$ cat src/rtl/pri_dec_acc_if.sv
// Beat-in / vector-out bundle for the accumulating priority-index decoder.
// Both handshakes are valid/ready: a transfer happens on a rising edge where valid && ready.
interface pri_dec_acc_if #(
  parameter int IN  = 16,
  parameter int OUT = $clog2(IN)
);
  logic           in_valid;
  logic           in_ready;
  logic [OUT-1:0] in_idx;
  logic           in_last;
  logic           out_valid;
  logic           out_ready;
  logic [IN-1:0]  out;
  logic [OUT:0]   out_cnt;
  logic           out_dup;
  logic           out_range;

  modport master (
    output in_valid, in_idx, in_last, out_ready,
    input  in_ready, out_valid, out, out_cnt, out_dup, out_range
  );

  modport slave (
    input  in_valid, in_idx, in_last, out_ready,
    output in_ready, out_valid, out, out_cnt, out_dup, out_range
  );
endinterface

$ cat src/rtl/pri_dec_acc.sv
// Accumulating priority-index decoder: ORs one-hot decoded indices into a vector and
// publishes the completed vector, its popcount and duplicate/range flags on in_last.
module pri_dec_acc #(
  parameter int IN  = 16,
  parameter int OUT = $clog2(IN),
  parameter bit ACT = 1'b1  // 1: set bits read 1 on out, 0: set bits read 0
) (
  input  logic          clk,
  input  logic          reset_,
  pri_dec_acc_if.slave  bus,
  output logic          dbg_state
);
  typedef enum logic [0:0] {EMPTY = 1'b0, FULL = 1'b1} state_t;

  state_t        state, state_nxt;
  logic [IN-1:0] acc, acc_upd, onehot;
  logic [OUT:0]  cnt, cnt_upd;
  logic          dup_s, rng_s, dup_upd, rng_upd;
  logic          in_range, hit, beat, load;

  logic [IN-1:0] out_r;
  logic [OUT:0]  out_cnt_r;
  logic          out_dup_r, out_range_r;

  assign bus.in_ready  = (state == EMPTY) || bus.out_ready;
  assign bus.out_valid = (state == FULL);
  assign bus.out       = out_r;
  assign bus.out_cnt   = out_cnt_r;
  assign bus.out_dup   = out_dup_r;
  assign bus.out_range = out_range_r;
  assign dbg_state     = state;

  assign beat = bus.in_valid && bus.in_ready;
  assign load = beat && bus.in_last;

  // Unsigned compare at OUT+1 bits so indices >= IN never alias onto a real bit.
  assign in_range = ({1'b0, bus.in_idx} < (OUT+1)'(IN));

  always_comb begin
    onehot = '0;
    for (int i = 0; i < IN; i++) begin
      if ({1'b0, bus.in_idx} == (OUT+1)'(i)) onehot[i] = 1'b1;
    end
  end

  assign hit     = |(acc & onehot);
  assign acc_upd = acc | onehot;
  assign cnt_upd = cnt + (OUT+1)'(in_range && !hit);
  assign dup_upd = dup_s | (in_range && hit);
  assign rng_upd = rng_s | !in_range;

  always_comb begin
    state_nxt = state;
    case (state)
      EMPTY: if (load) state_nxt = FULL;
      FULL:  if (load) state_nxt = FULL;
             else if (bus.out_ready) state_nxt = EMPTY;
      default: state_nxt = EMPTY;
    endcase
  end

  always_ff @(posedge clk) begin
    if (!reset_) state <= EMPTY;
    else         state <= state_nxt;
  end

  // The in_last beat's own update goes to the output; the accumulator restarts empty.
  always_ff @(posedge clk) begin
    if (!reset_) begin
      acc   <= '0;
      cnt   <= '0;
      dup_s <= 1'b0;
      rng_s <= 1'b0;
    end else if (beat) begin
      if (bus.in_last) begin
        acc   <= '0;
        cnt   <= '0;
        dup_s <= 1'b0;
        rng_s <= 1'b0;
      end else begin
        acc   <= acc_upd;
        cnt   <= cnt_upd;
        dup_s <= dup_upd;
        rng_s <= rng_upd;
      end
    end
  end

  always_ff @(posedge clk) begin
    if (!reset_) begin
      out_r       <= {IN{~ACT}};
      out_cnt_r   <= '0;
      out_dup_r   <= 1'b0;
      out_range_r <= 1'b0;
    end else if (load) begin
      out_r       <= ACT ? acc_upd : ~acc_upd;
      out_cnt_r   <= cnt_upd;
      out_dup_r   <= dup_upd;
      out_range_r <= rng_upd;
    end
  end
endmodule

$ cat src/flat_wrapper.sv
// flat-port wrapper written by rule: the top's interface ports become plain ports
module pri_dec_acc_flat 
#(
  parameter int IN  = 16,
  parameter int OUT = $clog2(IN),
  parameter bit ACT = 1'b1                                                  
)
  (clk, reset_, dbg_state, bus_in_valid, bus_in_idx, bus_in_last, bus_out_ready, bus_in_ready, bus_out_valid, bus_out, bus_out_cnt, bus_out_dup, bus_out_range);
  pri_dec_acc_if #(.IN(IN), .OUT(OUT)) bus_i ();
  input  logic clk;
  input  logic reset_;
  output logic dbg_state;
  input wire logic [$bits(bus_i.in_valid)-1:0] bus_in_valid;
  input wire logic [$bits(bus_i.in_idx)-1:0] bus_in_idx;
  input wire logic [$bits(bus_i.in_last)-1:0] bus_in_last;
  input wire logic [$bits(bus_i.out_ready)-1:0] bus_out_ready;
  output wire logic [$bits(bus_i.in_ready)-1:0] bus_in_ready;
  output wire logic [$bits(bus_i.out_valid)-1:0] bus_out_valid;
  output wire logic [$bits(bus_i.out)-1:0] bus_out;
  output wire logic [$bits(bus_i.out_cnt)-1:0] bus_out_cnt;
  output wire logic [$bits(bus_i.out_dup)-1:0] bus_out_dup;
  output wire logic [$bits(bus_i.out_range)-1:0] bus_out_range;
  assign bus_i.in_valid = bus_in_valid;
  assign bus_i.in_idx = bus_in_idx;
  assign bus_i.in_last = bus_in_last;
  assign bus_i.out_ready = bus_out_ready;
  assign bus_in_ready = bus_i.in_ready;
  assign bus_out_valid = bus_i.out_valid;
  assign bus_out = bus_i.out;
  assign bus_out_cnt = bus_i.out_cnt;
  assign bus_out_dup = bus_i.out_dup;
  assign bus_out_range = bus_i.out_range;
  pri_dec_acc #(.IN(IN), .OUT(OUT), .ACT(ACT)) u_core (.clk(clk), .reset_(reset_), .bus(bus_i), .dbg_state(dbg_state));
endmodule
$ cat config.mk
export PLATFORM = ihp-sg13g2
export DESIGN_NAME = pri_dec_acc_flat
export DESIGN_NICKNAME = d
export VERILOG_FILES = /design/src/rtl/pri_dec_acc_if.sv /design/src/rtl/pri_dec_acc.sv /design/src/flat_wrapper.sv
export SDC_FILE = /design/constraint.sdc
export NUM_CORES = 1
export LEC_CHECK = 0
export BUFFER_PORTS_ARGS = -buffer_cell sg13g2_buf_2
export CAP_MARGIN = 0
export CORE_ASPECT_RATIO = 1.4
export CORE_MARGIN = 25
export CORE_UTILIZATION = 61
export CTS_BUF_LIST = sg13g2_buf_8 sg13g2_buf_16
export DETAILED_ROUTE_END_ITERATION = 10
export PLACE_DENSITY = 0.86
export SETUP_SLACK_MARGIN = 0.5
export SYNTH_ARGS = -nofsm -noshare
export SYNTH_HDL_FRONTEND = slang
export SYNTH_SLANG_ARGS = --single-unit
$ cat constraint.sdc
create_clock -name clk -period 2.5 [get_ports clk]
set_input_delay 0.5 -clock clk [delete_from_list [all_inputs] [get_ports clk]]
set_output_delay 0.5 -clock clk [all_outputs]
set_load 0.005 [all_outputs]
* After elaboration in Yosys (flattened, before gate mapping)
Index checks and enable logic that the tools add are counted.
** Operators by class
- Equality and inequality tests :: 15
- Reduce and logical (&&, ||, !) cells :: 7
- $add $sub $neg :: 1
- Multiplexer cells :: 24
- Bitwise logic cells :: 4
** Operators with widths (number)
- $eq A4 B4 Y1 const B :: 8
- $mux W1 :: 21
- $and A16 B16 Y16 :: 1
- $eq A4 B3 Y1 const B :: 4
- $mux W16 :: 1
- $or A16 B16 Y16 :: 1
- $reduce_or A16 Y1 :: 1
- $eq A4 B2 Y1 const B :: 2
- $add A5 B1 Y5 :: 1
- $mux W5 :: 1
- $eq A4 B1 Y1 const B :: 1
- $logic_not A4 Y1 :: 1
- $logic_and A1 B1 Y1 :: 2
- $pmux W1 S2 :: 1
- $reduce_and A2 Y1 :: 1
- $logic_not A1 Y1 :: 1
- $logic_or A1 B1 Y1 :: 1
- $not A1 Y1 :: 1
- $or A1 B1 Y1 :: 1
** Word-level totals
- Register bits :: 47
- Bits of input ports :: 9
- Output and inout bits :: 26

* Depth between registers and ports, before layout
Gate-level depths: netlist (run 1).
- Depth in word-level cells :: 7
- Gate-level depth with buffers :: 8

* Worst setup path before layout (run 1)
Ideal clock, no wire load.
- Path kind :: input -> register
- Start point :: input bus_in_idx[1]
- End point :: register u_core.out_cnt_r[3] (netlist: u_core.bus.out_cnt[3])
- Data arrival time :: 1.359 ns
- Path slack :: 1.010 ns
- Stages :: 8
- Library setup time :: 0.132 ns
- Cells stage by stage :: buf_8 > mux2_1 > nand3_1 > and2_1 > nand4_1 > buf_4 > o21ai_1 > nand4_1
** Between the ends
- Longest elaborated chain between the ends :: 6
- Elaborated cells on any way between the ends :: 36
- Those cells by class :: add/sub (1); eq/ne (15); mux (16); bitwise (1); reduce/logical (3)
** Ends and longest elaborated chain
- start, declared :: RTL line flat_wrapper.sv:14 : input wire logic [$bits(bus_i.in_idx)-1:0] bus_in_idx;
- $eq A4 B1 Y1, or another cell as far along :: RTL line pri_dec_acc.sv:42 : if ({1'b0, bus.in_idx} == (OUT+1)'(i)) onehot[i] = 1'b1;
- $mux W1 :: RTL line pri_dec_acc.sv:42
- $and A16 B16 Y16 (*) :: RTL line pri_dec_acc.sv:46 : assign hit = |(acc & onehot);
- $reduce_or A16 Y1 (*) :: RTL line pri_dec_acc.sv:46
- $logic_not A1 Y1 (*) :: RTL line pri_dec_acc.sv:48 : assign cnt_upd = cnt + (OUT+1)'(in_range && !hit);
- $add A5 B1 Y5 (*) :: RTL line pri_dec_acc.sv:48
- end signal, assigned :: RTL line pri_dec_acc.sv:97 : out_cnt_r <= cnt_upd;
- end, declared :: RTL line pri_dec_acc.sv:22 : logic [OUT:0] out_cnt_r;
Mark *: on every way between the ends. The rest lies on a longest branch, timed or not.
A chain may end at the register's enable or synchronous reset.

* Worst setup path after layout (run 1)
- Start point :: input bus_in_idx[1]
- End point :: register u_core.out_cnt_r[0] (netlist: u_core.bus.out_cnt[0])
The elaborated chain is that of the path after synthesis.

==> flow_metrics.py, run 1 <==
metrics = {
    "run_status": {
        "status": "finished clean",
    },
    "sta": {
        "setup_viol": 0,
        "worst_clock_skew_ns": 0.00201,
        "tightest_slew_ns": 0.469,
        "finalSetupTns_ns": 0,
        "drv_slew": 0,
        "post-route-period-util_pct": 68.0,
        "drv_fanout": 0,
        "slew_headroom_pct": 81.3,
        "rsz0062_at_grt": "false",
        "hold_viol": 0,
        "period_needed_ns": 1.70,
        "fmax_ghz": 0.589,
    },
    "synth": {
        "synth_comb_area_leader": "simple AND/OR/NAND/NOR gates",
        "syn-cell-area_um2": 4410,
        "yosysSeqAreaShare_pct": 50.0,
        "ys_types": 31,
        "synthMuxAreaShare_pct": 1.23,
        "synth_seq_cells": 45,
        "synth-xor-area-share_pct": 0,
        "synth-simple-area-share_pct": 26.6,
        "synth_compound_area_share_pct": 15.5,
        "ys_warn_count": 1,
        "syn_area_per_cell_um2": 15.8,
        "synthFlopType": "dfrbpq_1",
        "syn_inst": 279,
    },
    "setup_path": {
        "required_ns": 2.55,
        "max_stage_delay_ns": 0.22,
        "cp.arrival_ns": 1.75,
        "cp-start-kind": "input port",
        "r2r_cells": 6,
        "cpMostUsedCell": "buf_1",
        "worstSetupEndpointType": "register",
        "r2r-end": "u_core.bus.out[2]",
        "path_cells": "buf_2 -> buf_1 -> nor2b_2 -> a22oi_1 -> a21oi_1 -> or2_1 -> buf_1 -> or4_2 -> nand3_1",
        "criticalPathCategory": "input port to register",
        "r2r_slack_ns": 1.06,
        "reg2reg_from": "u_core.bus.out_valid",
        "critPathMaxFanout": 7,
        "critPathSlowestCell": "nor2b_2",
    },
    "clocking": {
        "cts_tree": "done",
        "numCtsBuffers": 9,
        "clk_pin_slew_worst_paths_ns": 0.03,
        "cts_hold_buf": 0,
        "ctsResizeCount": 0,
        "cts_setup_buffers": 0,
        "htreeDepth": 3,
        "cts_buffer_depth": 2,
        "clock-sinks": 45,
        "cts-root-buf": "buf_8",
        "clk_latency_ns": 0.17,
    },
    "place": {
        "gp_congestion": 0.479,
        "port_buffers": 33,
        "dp.final_hpwl_mm": 6.76,
    },
    "cells_and_area": {
        "area_growth_pct": 16.9,
        "diodes": 0,
        "nFillCells": 325,
        "layout_common_cells": "dfrbpq_1 (45), tiehi (45), a21oi_1 (38), buf_2 (33), o21ai_1 (28)",
        "fin_nets": 377,
        "drive_above_1_share_pct": 12.7,
    },
    "global_route": {
        "grt_pass1_vias": 2140,
        "grt_pass1_wl_mm": 13.3,
        "antenna_found_initial": 0,
        "grt_overflow_total": 0,
        "grt_max_degree": 9,
        "grt.total_usage_pct": 6.74,
    },
    "drt": {
        "wl_mm": 8.44,
        "drtAntennaViolNets": 0,
        "vias": 2188,
        "wl_per_cell_um": 22.9,
        "firstDrtPassIters": 4,
        "viasPerCell": 5.93,
        "drt_iter0_drc": 162,
        "drc": 0,
    },
    "die": {
        "initial_core_util_pct": 63.2,
        "design.core.area_um2": 6980,
        "die_w_um": 122,
        "tapCellCount": 0,
        "fp-row-count": 26,
        "die_h_um": 151,
        "die_area_um2": 18400,
        "io_pins": 35,
    },
    "run": {
        "drv_cap": 0,
    },
    "power_and_ir_drop": {
        "p_per_area_nw_per_um2": 295,
        "ir_worst_vdd_mv": 2.00,
        "leakage_nw": 141,
        "power_mw": 1.52,
    },
    "min_path": {
        "whs_path_depth": 2,
        "holdPathEnd": "u_core.bus.out[4]",
        "hp-start": "u_core.bus.out[4]",
        "hold_path_class": "register to register",
    },
}
==> flip-flops by register name, summed over array words and instances, names as in the netlist <==
| register | flops |
|---|---|
| u_core.bus.out_dup | 1 |
| u_core.bus.out_cnt | 5 |
| u_core.bus.out_valid | 1 |
| u_core.cnt | 5 |
| u_core.dup_s | 1 |
| u_core.acc | 16 |
| u_core.bus.out | 16 |
==> synth_stat cells, types with 5 or more instances <==
master | n | area share, %
dfrbpq_1 | 45 | 50
a21oi_1 | 38 | 7.8
o21ai_1 | 28 | 5.8
nand2_1 | 25 | 4.1
and2_1 | 21 | 4.3
nor2_1 | 21 | 3.5
nand3_1 | 20 | 4.1
buf_1 | 12 | 2.0
a22oi_1 | 8 | 2.0
nand4_1 | 8 | 2.0
nor2b_1 | 7 | 1.4
nor3_1 | 7 | 1.4
inv_1 | 5 | 0.62
==> worst max-delay path by stage <==
stage                        from               endpoint  slack (ns)  cells past startpoint
finish              bus_in_idx[1]  u_core.bus.out_cnt[0]        0.80                      9
global route        bus_in_idx[1]  u_core.bus.out_cnt[0]        0.70                      9
CTS                 bus_in_idx[1]  u_core.bus.out_cnt[0]        0.85                      9
detailed placement  bus_in_idx[1]  u_core.bus.out_cnt[0]        0.67                      9
global placement    bus_in_idx[2]  u_core.bus.out_cnt[0]        0.72                      9
floorplan           bus_in_idx[1]  u_core.bus.out_cnt[3]        1.01                      8
==> critical path: cells and delay by family <==
kind,cells,cell delay [ns]
simple gates,4,0.60
compound gates,2,0.26
buf+inv,3,0.38
==> through the flow <==
| stage | util (%) | hold slack, ns | instances | setup WS [ns] | area (um2) |
|---|---|---|---|---|---|
| 2_1_floorplan | - | 0.269 | 323 | 1.01 | 4730 |
| 3_5_place_dp | 70.6 | 0.276 | 357 | 0.673 | 4930 |
| 6_report | 73.9 | 0.281 | 369 | 0.801 | 5160 |
| 3_3_place_gp | 70.6 | 0.274 | 357 | 0.718 | 4930 |
| 4_1_cts | 73.9 | 0.285 | 369 | 0.846 | 5160 |
| 5_1_grt | 73.9 | 0.302 | 369 | 0.699 | 5160 |
==> cell type report <==
type / count / area [um2] / area share (%)
Inverter: 5 / 27.2 / 0.528
Sequential cell: 45 / 2200 / 42.7
Clock inverter: 3 / 16.3 / 0.317
Tie cell: 46 / 334 / 6.47
Multi-Input combinational cell: 207 / 1910 / 37.1
Clock buffer: 9 / 212 / 4.12
Timing Repair Buffer: 54 / 452 / 8.76
==> routing by layer <==
metal | routed length [um] | part of all wire [%] | vias to the layer above | global-route usage, %
Metal5 | 11 | 0.13 | - | 0
Metal2 | 4610 | 55 | 958 | 19.5
Metal1 | - | - | 1140 | -
Metal4 | 763 | 9.0 | 2 | 0.831
Metal3 | 3050 | 36 | 88 | 8.12
==> logic make-up (layout without fill, tap and decap cells) <==
group,Yosys count,in the layout
muxes,3,3
DFF,45,45
and+or+nand+nor,130,130
AOI/OAI and AO/OA,74,74
other,2,46
buffers and inverters,25,71
==> report_power, final <==
group / total [mW] / internal, mW / switching (mW)
combinational: 0.0835 / 0.0259 / 0.0576
clock: 0.442 / 0.268 / 0.174
sequential: 0.995 / 0.990 / 0.00543
(Power assumes the default switching activity.)
==> inputs of run 2 (changes only) <==
--- a/config.mk
+++ b/config.mk
@@ -5,14 +5,15 @@
 export SDC_FILE = /design/constraint.sdc
 export NUM_CORES = 1
 export LEC_CHECK = 0
+export ABC_AREA = 1
 export BUFFER_PORTS_ARGS = -buffer_cell sg13g2_buf_2
 export CAP_MARGIN = 0
 export CORE_ASPECT_RATIO = 1.4
 export CORE_MARGIN = 25
-export CORE_UTILIZATION = 61
+export CORE_UTILIZATION = 56
 export CTS_BUF_LIST = sg13g2_buf_8 sg13g2_buf_16
 export DETAILED_ROUTE_END_ITERATION = 10
-export PLACE_DENSITY = 0.86
+export PLACE_DENSITY = 0.81
 export SETUP_SLACK_MARGIN = 0.5
 export SYNTH_ARGS = -nofsm -noshare
 export SYNTH_HDL_FRONTEND = slang
==> constraint.sdc (replaced) <==
create_clock -name clk -period 1.7 [get_ports clk]
set_input_delay 0.34 -clock clk [delete_from_list [all_inputs] [get_ports clk]]
set_output_delay 0.34 -clock clk [all_outputs]
set_load 0.005 [all_outputs]
==> flow_metrics.py, run 2 <==
metrics = {
    "run_status": {
        "status": "finished clean",
    },
    "power_and_ir_drop": {
        "p_per_area_nw_per_um2": 416,
        "leakage_nw": 133,
        "ir_worst_vdd_mv": 4.39,
    },
    "synth": {
        "yosysTopAreaCell": "dfrbpq_1",
        "yosys-top-cells-count": "dfrbpq_1 (45), o21ai_1 (38), inv_1 (27), nor2_1 (27), nand2_2 (23)",
        "yosysSeqAreaShare_pct": 54.7,
        "synth_seq_cells": 45,
        "syn_area_per_cell_um2": 15.7,
        "synth.top_cell.area_share_pct": 54.7,
        "synthTopCellsByArea": "dfrbpq_1 (55%), o21ai_1 (8.6%), nand2_2 (6.2%)",
        "syn-cell-area_um2": 4030,
        "yosys.cell_count.top_type": "dfrbpq_1",
        "synthFlopType": "dfrbpq_1",
        "ys_warn_count": 1,
        "ys_types": 23,
        "syn_inst": 257,
    },
    "die": {
        "fp-row-count": 26,
        "design.core.area_um2": 6980,
        "io_pins": 35,
        "die_area_um2": 18300,
        "initial_core_util_pct": 57.7,
        "die_h_um": 150,
        "die_w_um": 122,
        "tapCellCount": 0,
    },
    "setup_path": {
        "max_stage_delay_ns": 0.15,
        "cpMostUsedCell": "nand2_2",
        "path_cells": "buf_8 -> nand2_2 -> nand3b_1 -> nand2_2 -> nor2_2 -> nand2_2 -> nor2_2 -> nand3_1 -> buf_2 -> xor2_1 -> nand2b_1 -> a21oi_2",
        "criticalPathCategory": "input port to register",
        "cpLargestDelayFamily": "simple AND/OR/NAND/NOR gates",
        "path_buf_inv": 2,
        "r2r_slack_ns": 0.43,
        "worstSetupEndpointType": "register",
        "critPathMaxFanout": 5,
        "critPathSlowestCell": "nand3_1",
        "cp-start-kind": "input port",
        "cp.arrival_ns": 1.46,
        "required_ns": 1.75,
    },
    "cells_and_area": {
        "fin_nets": 405,
        "diodes": 0,
        "layout_common_cells": "buf_1 (50), dfrbpq_1 (45), tiehi (45), o21ai_1 (38), buf_2 (35)",
        "fin_cells": 397,
        "drive_above_1_share_pct": 26.4,
        "layout_commonest_cell": "buf_1",
        "area_growth_pct": 35.7,
    },
    "clocking": {
        "cts_buffer_depth": 2,
        "htreeDepth": 3,
        "clk_latency_ns": 0.17,
        "cts-root-buf": "buf_8",
        "cts_tree": "done",
        "numCtsBuffers": 9,
        "clk_pin_slew_worst_paths_ns": 0.03,
        "clock-sinks": 45,
    },
    "drt": {
        "drc": 0,
        "wl_metal4_um": 678,
        "wl_per_cell_um": 20.8,
        "dr_wl_metal3_mm": 2.87,
        "vias": 2113,
        "drtAntennaViolNets": 0,
        "viasPerCell": 5.32,
        "wl_mm": 8.27,
        "drt_iter0_drc": 208,
        "firstDrtPassIters": 4,
        "wl_metal2_mm": 4.72,
    },
    "sta": {
        "period_needed_ns": 1.41,
        "hold_viol": 0,
        "rsz0062_at_grt": "true",
        "slew_headroom_pct": 90.0,
        "worst_clock_skew_ns": 0.00320,
        "finalSetupTns_ns": 0,
        "tightest_slew_ns": 0.251,
        "drv_slew": 0,
        "hold_ws_ns": 0.292,
        "post-route-period-util_pct": 82.9,
        "drv_fanout": 0,
        "setup_viol": 0,
        "fmax_ghz": 0.709,
    },
    "global_route": {
        "grt_pass1_vias": 1979,
        "grt_util_metal2_pct": 18.3,
        "grt_overflow_total": 0,
        "grtUsagemetal3_pct": 7.96,
        "grt_max_degree": 9,
        "grt.total_usage_pct": 6.29,
        "grt_pass1_wl_mm": 12.5,
        "grt_busiest_layer": "Metal2",
        "antenna_found_initial": 0,
        "gr-usage-metal4_pct": 0.130,
    },
    "place": {
        "dp_cells": 337,
        "dp.final_hpwl_mm": 5.73,
        "gp_congestion": 0.459,
        "port_buffers": 33,
    },
    "run": {
        "drv_cap": 0,
    },
    "min_path": {
        "hold_path_class": "register to register",
    },
}
[run 2: cell types whose count changed in the layout (fill, tap and decap cells not counted), sizes merged, moves of 15 or more]
| cell | previous run | this run |
|---|---|---|
| a21oi | 38 | 23 |
| nand2 | 25 | 41 |
| buf | 63 | 101 |
| and2 | 21 | 1 |
| nor2 | 22 | 42 |
| inv | 8 | 36 |
[run 2: cells by family after synthesis]
group	Yosys count	share of synthesized area, %
and+or+nand+nor	105	23.5
AOI/OAI and AO/OA	61	13.9
DFF	45	54.7
buffers and inverters	41	6.44
xor gates and xnor gates	3	1.08
other	2	0.360
[run 2: per-stage QoR]
step                cell area, um2  power (mW)  util, %  setup WS, ns
detailed placement            4700        1.58     67.3        0.0355
finish                        5470        2.27     78.3         0.290
global route                  5470        2.35     78.3         0.185
CTS                           5290        2.26     75.8         0.377
floorplan                     4370        1.54        -         0.380
global placement              4700        1.58     67.3         0.119
[run 2: worst paths after layout]
check / start / to / depth (start not counted)
max: bus_in_idx[0] / u_core.cnt[2] / 12
min reg2reg: u_core.bus.out_cnt[2] / u_core.bus.out_cnt[2] / 2
min: u_core.bus.out_cnt[2] / u_core.bus.out_cnt[2] / 2
max reg2reg: u_core.acc[10] / u_core.cnt[2] / 10
[run 2: worst min-delay path, cell delays in order (launching register included)]
cell      delay (ns)
dfrbpq_1        0.18
nand2_1         0.04
o21ai_1         0.04
[run 2: report_power, final]
group | internal [mW] | switching, mW
combinational | 0.0619 | 0.0898
clock | 0.394 | 0.264
sequential | 1.45 | 0.00715
total | 1.91 | 0.361
[run 2: cell type report]
cell class	count	area, um2
multi-input combinational	169	1580
clock buffer	9	212
timing repair buffer	92	884
clock inverter	3	16.3
tie	46	334
sequential	45	2200
fill	293	1520
inverter	33	232
[run 2: per-layer routing]
metal   up-vias  share of wire, %
Metal2      918                57
Metal3      107                35
Metal1     1088                 -
Metal5        -                 0
Metal4        0               8.2
[run 2: repair_timing]
item	CTS	global route
pin swaps	20	11
setup buffers	32	16
setup endpoints to repair	29	39
resized for setup	18	11
hold buffers	0	0
==> inputs of run 3 (changes only) <==
==> constraint.sdc (replaced) <==
create_clock -name clk -period 1.41 [get_ports clk]
set_input_delay 0.282 -clock clk [delete_from_list [all_inputs] [get_ports clk]]
set_output_delay 0.282 -clock clk [all_outputs]
set_load 0.005 [all_outputs]
==> flow_metrics.py, run 3 (synthesis gave the netlist of run 2 again) <==
metrics = {
    "run_status": {
        "status": "finished clean",
    },
    "sta": {
        "drv_slew": 0,
        "setup_slack_ns": 0.118,
        "hold_viol": 0,
        "rsz0062_at_grt": "true",
        "post-route-period-util_pct": 91.6,
        "setup_viol": 0,
        "tightest_slew_ns": 0.251,
        "fmax_ghz": 0.774,
        "finalSetupTns_ns": 0,
        "slew_headroom_pct": 90.0,
        "drv_fanout": 0,
        "period_needed_ns": 1.29,
        "worst_clock_skew_ns": 0.00277,
    },
    "run": {
        "drv_cap": 0,
    },
    "cells_and_area": {
        "drive_above_1_share_pct": 27.0,
        "regArea_um2": 2210,
        "layout_common_cells": "buf_1 (45), tiehi (45), dfrbpq_1 (44), o21ai_1 (38), buf_2 (32)",
        "fin_nets": 400,
        "area_growth_pct": 35.9,
        "multi_input_area_um2": 1580,
        "nFillCells": 317,
        "diodes": 0,
        "final_util_pct": 78.4,
    },
    "die": {
        "die_w_um": 122,
        "initial_core_util_pct": 57.7,
        "io_pins": 35,
        "design.core.area_um2": 6980,
        "die_h_um": 150,
        "die_area_um2": 18300,
        "fp-row-count": 26,
        "tapCellCount": 0,
    },
    "place": {
        "place_ws_ns": -0.0809,
        "dp.final_hpwl_mm": 5.77,
        "gp_congestion": 0.499,
        "port_buffers": 33,
    },
    "power_and_ir_drop": {
        "ir_worst_vdd_mv": 7.15,
        "p_per_area_nw_per_um2": 500,
        "leakage_nw": 126,
    },
    "setup_path": {
        "cpMostUsedCell": "nand2_2",
        "critPathSlowestCell": "nand3_1",
        "worstSetupEndpointType": "register",
        "path_cells": "buf_16 -> nand2_2 -> nand3b_1 -> nand2_2 -> nor2_2 -> nand2_2 -> nor2_2 -> nand3_1 -> buf_1 -> xor2_1 -> nand2b_1 -> a21oi_2",
        "criticalPathCategory": "input port to register",
        "startpoint": "bus_in_idx[0]",
        "path_buf_inv": 2,
        "cpLargestDelayFamily": "simple AND/OR/NAND/NOR gates",
        "critPathMaxFanout": 5,
        "cp-start-kind": "input port",
        "required_ns": 1.46,
        "reg2reg_from": "u_core.acc[12]",
        "max_stage_delay_ns": 0.12,
        "cp.arrival_ns": 1.34,
    },
    "global_route": {
        "grt.total_usage_pct": 6.27,
        "grt_pass1_wl_mm": 12.4,
        "antenna_found_initial": 0,
        "grt_overflow_total": 0,
        "grt_max_degree": 9,
        "grt_pass1_vias": 1979,
    },
    "drt": {
        "wl_metal2_mm": 4.65,
        "drc": 0,
        "drt_iter0_drc": 107,
        "viasPerCell": 5.18,
        "wl_per_cell_um": 20.1,
        "wl_mm": 7.87,
        "dr_wl_metal3_mm": 2.76,
        "wl_metal4_um": 447,
        "firstDrtPassIters": 4,
        "vias": 2032,
        "drtAntennaViolNets": 0,
    },
    "clocking": {
        "clk_pin_slew_worst_paths_ns": 0.03,
        "cts_hold_buf": 0,
        "numCtsBuffers": 9,
        "htreeDepth": 3,
        "cts-root-buf": "buf_8",
        "clk_latency_ns": 0.17,
        "cts_tree": "done",
        "cts_buffer_depth": 2,
        "clock-sinks": 45,
    },
    "min_path": {
        "hold_path_class": "register to register",
        "hp-start": "u_core.bus.out[10]",
    },
}
## run 3: changes by cell type in the layout (fill, tap and decap cells not counted), sizes merged
cell,delta
buf,-5
## run 3: what timing repair did
| item | in CTS | in global routing |
|---|---|---|
| setup endpoints to repair | 42 | 45 |
| gates resized for setup | 13 | 8 |
| cloned | 0 | 0 |
| setup buffers | 15 | 6 |
| pin swaps | 17 | 10 |
## run 3: layout make-up
cell class / instances / area share (%)
clock buffer: 9 / 3.88
inverter: 33 / 4.04
multi-input combinational: 169 / 28.9
tie: 46 / 6.10
timing repair buffer: 87 / 16.4
sequential: 45 / 40.3
clock inverter: 3 / 0.298
## run 3: layer usage
layer | up-vias | track usage [%] | share of wire, %
Metal5 | - | 0 | 0.10
Metal4 | 2 | 0.494 | 5.7
Metal3 | 66 | 7.72 | 35
Metal2 | 884 | 18.2 | 59
Metal1 | 1080 | - | -
## run 3: worst min-delay path: cells and delay by family, from the launching register on
kind,cells,cell delay (ns)
AO/OA/AOI/OAI,1,0.05
buffers and inverters,1,0.03
flip-flops,1,0.17
## run 3: per-stage QoR
stage                     cells  hold slack [ns]  total power [mW]  cell area [um2]
final                       392            0.294              2.74             5470
after global routing        392            0.307              2.82             5470
after CTS                   386            0.299              2.74             5380
after detailed placement    359            0.289              1.93             4930
after global placement      359            0.286              1.93             4930
after floorplan             301            0.275              1.86             4370
## run 3: where the power goes
part,internal (mW),switching [mW]
clock,0.475,0.313
sequential,1.75,0.00815
combinational,0.0790,0.107
## run 3: worst paths after layout
path | depth (start not counted) | end | slack [ns]
min reg2reg | 2 | u_core.bus.out[10] | 0.29
max | 12 | u_core.cnt[2] | 0.12
min | 2 | u_core.bus.out[10] | 0.29
max reg2reg | 10 | u_core.cnt[2] | 0.21
